File: src/rtl/counter_cmd_ctrl.sv
// Button command front end for an up/down counter: synchronize, debounce, edge-detect, then
// arbitrate into registered en/up/load/sys_clr pulses. Auto-repeat under COUNTER_CMD_AUTO_REPEAT_EN.
module counter_cmd_ctrl #(
    parameter int N          = 4,
    parameter int DB_CYCLES  = 16,
    parameter int RPT_DELAY  = 64,
    parameter int RPT_PERIOD = 16,
    parameter int SATURATE   = 1
) (
    input  logic         clk,
    input  logic         reset,
    input  logic         btn_up,
    input  logic         btn_dn,
    input  logic         btn_ld,
    input  logic         btn_clr,
    input  logic [N-1:0] d_in,
    input  logic         max_value_tick,
    input  logic         min_value_tick,
    output logic         en,
    output logic         up,
    output logic         load,
    output logic         sys_clr,
    output logic [N-1:0] d
);
    localparam int NB   = 4;
    localparam int B_UP = 0;
    localparam int B_DN = 1;
    localparam int B_LD = 2;
    localparam int B_CL = 3;
    localparam int DB_W = $clog2(DB_CYCLES + 1);

    generate
        if (N < 1 || DB_CYCLES < 1 || RPT_DELAY < 1 || RPT_PERIOD < 1) begin : g_bad_cfg
            $error("counter_cmd_ctrl: N, DB_CYCLES, RPT_DELAY and RPT_PERIOD must all be >= 1");
        end
    endgenerate

    typedef enum logic [1:0] {IDLE, STEP, HOLD, RELEASE} state_t;

    logic [NB-1:0] btn_raw;
    logic [NB-1:0] sync1_reg, sync2_reg;
    logic [NB-1:0] db_level;
    logic [NB-1:0] db_prev_reg;
    logic [NB-1:0] rise;
    state_t        state_reg;
    logic          dir_up_reg;
    logic          up_ok, dn_ok, held, step_ok;

    assign btn_raw = {btn_clr, btn_ld, btn_dn, btn_up};

    always_ff @(posedge clk or posedge reset) begin
        if (reset) begin
            sync1_reg <= '0;
            sync2_reg <= '0;
        end else begin
            sync1_reg <= btn_raw;
            sync2_reg <= sync1_reg;
        end
    end

    // Any sample that agrees with the accepted level restarts the stability count.
    genvar gi;
    generate
        for (gi = 0; gi < NB; gi++) begin : g_db
            logic [DB_W-1:0] cnt_reg;
            logic            level_reg;
            always_ff @(posedge clk or posedge reset) begin
                if (reset) begin
                    cnt_reg   <= '0;
                    level_reg <= 1'b0;
                end else if (sync2_reg[gi] == level_reg) begin
                    cnt_reg <= '0;
                end else if (cnt_reg >= DB_W'(DB_CYCLES - 1)) begin
                    cnt_reg   <= '0;
                    level_reg <= sync2_reg[gi];
                end else begin
                    cnt_reg <= cnt_reg + 1'b1;
                end
            end
            assign db_level[gi] = level_reg;
        end
    endgenerate

    assign rise    = db_level & ~db_prev_reg;
    assign up_ok   = (SATURATE == 0) || !max_value_tick;
    assign dn_ok   = (SATURATE == 0) || !min_value_tick;
    assign held    = dir_up_reg ? db_level[B_UP] : db_level[B_DN];
    assign step_ok = dir_up_reg ? up_ok : dn_ok;

`ifdef COUNTER_CMD_AUTO_REPEAT_EN
    localparam int RPT_MAX = (RPT_DELAY > RPT_PERIOD) ? RPT_DELAY : RPT_PERIOD;
    localparam int RPT_W   = $clog2(RPT_MAX + 1);
    logic [RPT_W-1:0] rpt_cnt_reg;
    logic             rpt_first_reg;
    logic [RPT_W-1:0] rpt_target;
    // rpt_cnt_reg holds cycles elapsed since the last issued (or suppressed) step.
    assign rpt_target = rpt_first_reg ? RPT_W'(RPT_DELAY - 1) : RPT_W'(RPT_PERIOD - 1);
`endif

    always_ff @(posedge clk or posedge reset) begin
        if (reset) begin
            state_reg     <= IDLE;
            db_prev_reg   <= '0;
            dir_up_reg    <= 1'b1;
            en            <= 1'b0;
            up            <= 1'b1;
            load          <= 1'b0;
            sys_clr       <= 1'b0;
            d             <= '0;
`ifdef COUNTER_CMD_AUTO_REPEAT_EN
            rpt_cnt_reg   <= '0;
            rpt_first_reg <= 1'b0;
`endif
        end else begin
            db_prev_reg <= db_level;
            en          <= 1'b0;
            load        <= 1'b0;
            sys_clr     <= 1'b0;
            if (rise[B_CL]) begin
                sys_clr   <= 1'b1;
                state_reg <= RELEASE;
            end else if (rise[B_LD]) begin
                load      <= 1'b1;
                d         <= d_in;
                state_reg <= RELEASE;
            end else begin
                case (state_reg)
                    IDLE: begin
                        if (rise[B_UP] ^ rise[B_DN]) begin
                            dir_up_reg <= rise[B_UP];
                            state_reg  <= STEP;
                            if (rise[B_UP] ? up_ok : dn_ok) begin
                                en <= 1'b1;
                                up <= rise[B_UP];
                            end
                        end else if (rise[B_UP] && rise[B_DN]) begin
                            state_reg <= RELEASE;
                        end
                    end
                    STEP: begin
                        state_reg <= held ? HOLD : RELEASE;
`ifdef COUNTER_CMD_AUTO_REPEAT_EN
                        rpt_cnt_reg   <= RPT_W'(1);
                        rpt_first_reg <= 1'b1;
`endif
                    end
                    HOLD: begin
                        if (!held) begin
                            state_reg <= IDLE;
`ifdef COUNTER_CMD_AUTO_REPEAT_EN
                        end else if (rpt_cnt_reg >= rpt_target) begin
                            rpt_cnt_reg   <= '0;
                            rpt_first_reg <= 1'b0;
                            if (step_ok) begin
                                en <= 1'b1;
                                up <= dir_up_reg;
                            end
                        end else begin
                            rpt_cnt_reg <= rpt_cnt_reg + 1'b1;
`endif
                        end
                    end
                    RELEASE: begin
                        if (db_level == '0) state_reg <= IDLE;
                    end
                    default: state_reg <= IDLE;
                endcase
            end
        end
    end
endmodule

File: config.mk
export PLATFORM = ihp-sg13g2
export DESIGN_NAME = counter_cmd_ctrl
export DESIGN_NICKNAME = d
export VERILOG_FILES = /design/src/rtl/counter_cmd_ctrl.sv
export SDC_FILE = /design/constraint.sdc
export NUM_CORES = 1
export LEC_CHECK = 0
export ABC_AREA = 1
export BUFFER_PORTS_ARGS = -buffer_cell sg13g2_buf_4
export CORE_AREA = 18 18 94 97
export CTS_BUF_LIST = sg13g2_buf_8
export DETAILED_ROUTE_END_ITERATION = 7
export DIE_AREA = 0 0 112 115
export PLACE_DENSITY = 0.88
export SYNTH_ARGS = -nofsm -noshare
export SYNTH_HDL_FRONTEND = slang
export SYNTH_SLANG_ARGS = --single-unit
File: constraint.sdc
create_clock -name clk -period 1.7 [get_ports clk]
set_input_delay 0.425 -clock clk [delete_from_list [all_inputs] [get_ports clk]]
set_output_delay 0.425 -clock clk [all_outputs]
set_load 0.01 [all_outputs]
==> results of run 1 <==
==> cell usage after synthesis, drive strengths merged <==
library cell,n
xor2,4
nand4,1
a21oi,9
o21ai,2
nand2,34
mux2,7
nor2b,1
nor3,7
inv,29
xnor2,1
dfrbpq,43
nor2,22
nand2b,3
nand3,2
==> worst max-delay path by stage <==
| stage | start | to | slack, ps | cells after the start |
|---|---|---|---|---|
| after global routing | reset | en$_DFF_PP0_ | 710 | 4 |
| after global placement | reset | state_reg[1]$_DFFE_PP0P_ | 600 | 4 |
| final | reset | en$_DFF_PP0_ | 770 | 4 |
| after CTS | reset | state_reg[1]$_DFFE_PP0P_ | 760 | 4 |
| after detailed placement | reset | state_reg[0]$_DFFE_PP0P_ | 570 | 4 |
| after floorplan | reset | d[0]$_DFFE_PP0P_ | 320 | 1 |
==> report_power, final <==
part,total (mW),internal (mW),switching [mW]
Sequential,1.46,1.43,0.0295
Clock,0.643,0.397,0.246
Combinational,0.137,0.0641,0.0729
==> cell families (layout without fill, tap and decap cells) <==
family | after synthesis | count (layout) | synth area share [%]
mux | 7 | 7 | 4.053
simple gates | 70 | 70 | 18.01
buf+inv | 29 | 69 | 5.211
xor+xnor | 5 | 5 | 2.316
flops | 43 | 43 | 67.23
compound gates | 11 | 11 | 3.185
==> metrics by stage <==
step,util (%),instances,area (um^2)
final,64.97,205,3701
after global routing,64.97,205,3701
after CTS,64.97,205,3701
after detailed placement,60.76,191,3462
after global placement,60.76,191,3462
after floorplan,-,165,3133
==> worst max-delay path: stages <==
cell   delay (ps)
buf_4          60
inv_1          90
buf_1         180
buf_2         190
==> per-layer routing <==
metal | routed length (um) | global-route usage [%] | vias to the layer above
Metal1 | - | - | 618
Metal2 | 2404 | 13.98 | 430
Metal3 | 1450 | 6.742 | 10
Metal4 | 38 | 0 | 0
Metal5 | 0 | 0 | -
==> area by class of cell <==
class                      instances  area share [%]
clock buffer                       9           5.735
timing repair buffer              26           8.873
clock inverter                     5          0.7353
sequential                        43           56.91
inverter                          29           4.412
multi-input combinational         93           23.33
==> impl_metrics.csv, run 1 <==
group,metric,value,unit
layout,largest_reg_flops,16,
clock_network,cts_hold_buffers,0,
power_and_ir_drop,peakVddDrop,2.550,mV
clock_network,clkSinkCount,43,
worst_setup_path,crit_type,"in2async",
synth,synthesis.area,3133,um^2
clock_network,cts_resized,0,
drt,drc,0,
power_and_ir_drop,p_total,2.239,mW
sta,skew,1.926,ps
sta,fin_ws,774.3,ps
synth,synthCells,165,
synth,synth_top_area_cell,"dfrbpq_1",
drt,postRouteAntennaNets,0,
place,io_buffers,19,
layout,layout_commonest_cell,"dfrbpq_1",
worst_setup_path,end_kind,"async pin",
worst_setup_path,worst-r2r-setup-slack,810,ps
floorplan,dieArea,12880,um^2
worst_setup_path,r2r_cells,5,
layout,multiInputGateArea,863.7,um^2
place,routabilityCongestion,0.4534,
clock_network,cts_tree,"done",
drt,drtIter0Drc,90,
worst_setup_path,start_kind,"primary input",
global_route,antenna_found_initial,0,
clock_network,clock_path_buffers,2,
place,dp_hpwl,3036,um
place,place_ws,574.9,ps
hold_path,worstHoldStart,"sync1_reg[2]$_DFF_PP0_",
drt,viasPerCell,5.161,
clock_network,cts_buffers,9,
sta,rsz0062_at_grt,"false",
layout,num-nets-final,214,
worst_setup_path,required,1720,ps
global_route,grt_pass1_wl,6552,um
floorplan,die_height,115,um
sta,drv_fanout,0,
synth,synth.top_cell.area_share,67.23,%
sta,final-hold-violation-count,0,
drt,wl,3893,um
synth,ys_seq_area_share,67.23,%
synth,netlist_top_cells_area,"dfrbpq_1 67%, nand2_1 6.9%, inv_1 4.9%",
clock_network,clock-root-buffer,"buf_8",
synth,ys_types,18,
clock_network,cts.clk_slew.worst_paths,30,ps
floorplan,rows,20,
global_route,grt_max_degree,9,
sta,tightest_slew,213.1,ps
clock_network,cts_setup_buffers,0,
floorplan,taps,0,
sta,slew_viol_final,0,
layout,regArea,2107,um^2
sta,finalSetupViolCount,0,
sta,holdWs,193.3,ps
layout,syn_to_final_growth,18.12,%
layout,final_cell_mix,"43 x dfrbpq_1, 33 x inv_1, 30 x nand2_1",
floorplan,die_x,112,um
sta,fin_crit,925.7,ps
synth,ys_warn_count,1,
synth,synth_seq_cells,43,
global_route,track_usage,4.916,%
worst_setup_path,crit_fanout,8,
power_and_ir_drop,power_density,604.9,nW/um^2
sta,finalSetupTns,0,ps
power_and_ir_drop,leakage,151.3,nW
hold_path,hold_path.class,"reg2reg",
clock_network,clock_latency,170,ps
sta,fin_crit_sh,54.45,%
drt,first_pass_iters,4,
worst_setup_path,r2r-end,"up$_DFFE_PP1P_",
worst_setup_path,r2r-start,"g_db[1].level_reg$_DFFE_PP0P_",
hold_path,hold_depth,0,
layout,fillers,263,
drt,routedWlPerCell,18.99,um
clock_network,htree_levels,3,
layout,diodes,0,
synth,syn_nets,177,
floorplan,start_util,55.00,%
worst_setup_path,arrival,940,ps
floorplan,coreArea,5697,um^2
hold_path,hold_end,"sync2_reg[2]$_DFF_PP0_",
job,drv_cap,0,
sta,fmax,1080,MHz
synth,syn_avg_cell_area,18.99,um^2
drt,vias,1058,
global_route,grt_overflow_total,0,
layout,drive_gt1_share,18.05,%
sta,slew_headroom,91.50,%
global_route,grt_pass1_vias,1109,
outcome,status,"finished, final reports clean",
floorplan,ios,20,
Note: power is estimated with default switching activity, not from simulation.
==> run 2: changes to the inputs <==
Clock period 1.7 ns to 0.91 ns, I/O delays scaled along.
==> impl_metrics.csv, run 2 (same netlist as run 1, synthesis figures left out) <==
group,metric,value,unit
clock_network,htree_levels,3,
layout,num-nets-final,216,
drt,wl_metal2,2542,um
drt,wl_metal3,1541,um
layout,final_cell_mix,"41 x dfrbpq_1, 32 x inv_1, 30 x nand2_1",
floorplan,start_util,55.00,%
global_route,grt_overflow_total,0,
clock_network,cts_buffers,9,
floorplan,die_x,112,um
sta,slew_headroom,92.81,%
sta,fmax,1240,MHz
drt,first_pass_iters,4,
clock_network,clock_latency,170,ps
sta,tightest_slew,180.3,ps
global_route,grt_pass1_vias,1118,
sta,drv_fanout,0,
worst_setup_path,arrival,860,ps
sta,slew_viol_final,0,
global_route,antenna_found_initial,0,
clock_network,clkSinkCount,43,
drt,vias,1118,
power_and_ir_drop,leakage,150.2,nW
global_route,grt_max_degree,9,
drt,viasPerCell,5.401,
job,drv_cap,0,
clock_network,clock_path_buffers,2,
sta,skew,2.159,ps
layout,drive_gt1_share,21.26,%
layout,fin_util,66.31,%
place,dp_hpwl,3080,um
sta,finalSetupViolCount,0,
place,routabilityCongestion,0.4538,
floorplan,rows,20,
hold_path,hold_path.class,"in2reg",
drt,routedWlPerCell,19.97,um
sta,fin_crit,806.4,ps
floorplan,taps,0,
layout,syn_to_final_growth,20.56,%
sta,fin_crit_sh,88.61,%
layout,layout_commonest_cell,"dfrbpq_1",
worst_setup_path,crit_fanout,5,
worst_setup_path,required,960,ps
floorplan,die_height,115,um
drt,wl_metal4,50,um
worst_setup_path,end_kind,"flip-flop",
layout,fillers,247,
drt,wl,4134,um
drt,drc,0,
place,io_buffers,19,
clock_network,cts_tree,"done",
clock_network,cts.clk_slew.worst_paths,30,ps
floorplan,coreArea,5697,um^2
drt,drtIter0Drc,39,
layout,diodes,0,
layout,largest_reg_flops,16,
global_route,grt_pass1_wl,6883,um
floorplan,ios,20,
drt,postRouteAntennaNets,0,
worst_setup_path,start_kind,"flip-flop",
sta,finalSetupTns,0,ps
clock_network,clock-root-buffer,"buf_8",
clock_network,cts_hold_buffers,0,
sta,rsz0062_at_grt,"false",
worst_setup_path,crit_type,"reg2reg",
power_and_ir_drop,peakVddDrop,11.38,mV
power_and_ir_drop,power_density,1113,nW/um^2
sta,final-hold-violation-count,0,
outcome,status,"finished, final reports clean",
floorplan,dieArea,12880,um^2
global_route,track_usage,5.089,%
power_and_ir_drop,p_total,4.204,mW
==> run 2: cell types whose count changed in the layout (fill, tap and decap cells not counted), sizes merged <==
cell  delta
buf      +2
==> run 2: final cells by class <==
class                           count  area, um^2  share of cell area (%)
Sequential cell                    43        2110                   55.86
Multi-Input combinational cell     93       863.7                   22.86
Timing Repair Buffer               28       399.2                   10.57
Clock buffer                        9       212.3                   5.620
Inverter                           29       165.1                   4.371
Clock inverter                      5       27.22                  0.7205
==> run 2: per-layer routing <==
| layer | global-route usage [%] | vias to the layer above | part of all wire, % |
|---|---|---|---|
| Metal5 | 0 | - | 0 |
| Metal4 | 0 | 0 | 1.2 |
| Metal3 | 6.855 | 13 | 37 |
| Metal2 | 14.64 | 483 | 61 |
| Metal1 | - | 622 | - |
==> run 2: critical path: stages, from the launching register on <==
cell	delay [ps]
dfrbpq_1	240
nand2_2	90
nor2_2	150
mux2_1	200
==> run 2: power breakdown <==
| part | switching, mW | total (mW) | internal (mW) |
|---|---|---|---|
| clock | 0.467 | 1.21 | 0.742 |
| sequential | 0.0549 | 2.73 | 2.67 |
| combinational | 0.137 | 0.269 | 0.133 |
==> run 2: worst paths after layout <==
check	startpoint	slack (ps)	cells past startpoint	to
worst max register to register	g_db[2].level_reg$_DFFE_PP0P_	100	3	d[0]$_DFFE_PP0P_
worst min-delay path	btn_clr	140	1	sync1_reg[3]$_DFF_PP0_
worst max-delay path	g_db[2].level_reg$_DFFE_PP0P_	100	3	d[0]$_DFFE_PP0P_
max in group asynchronous	reset	370	4	g_db[0].level_reg$_DFFE_PP0P_
worst min register to register	sync1_reg[2]$_DFF_PP0_	190	0	sync2_reg[2]$_DFF_PP0_
min in group asynchronous	reset	290	2	sync1_reg[2]$_DFF_PP0_
==> run 2: repair_timing <==
item,4_1_cts,5_1_grt
gates resized for setup,0,2
setup buffers,0,0
setup endpoints to repair,0,1
==> run 2: stage by stage <==
step           setup slack (ps)  instance area [um^2]  std cells  hold WS (ps)
6_report                  103.6                  3778        207         143.8
5_1_grt                   28.29                  3778        207         123.2
4_1_cts                   78.83                  3774        207         137.7
3_5_place_dp              82.35                  3534        193         184.2
3_3_place_gp              122.6                  3534        193         184.4
2_1_floorplan             117.0                  3135        165         183.6
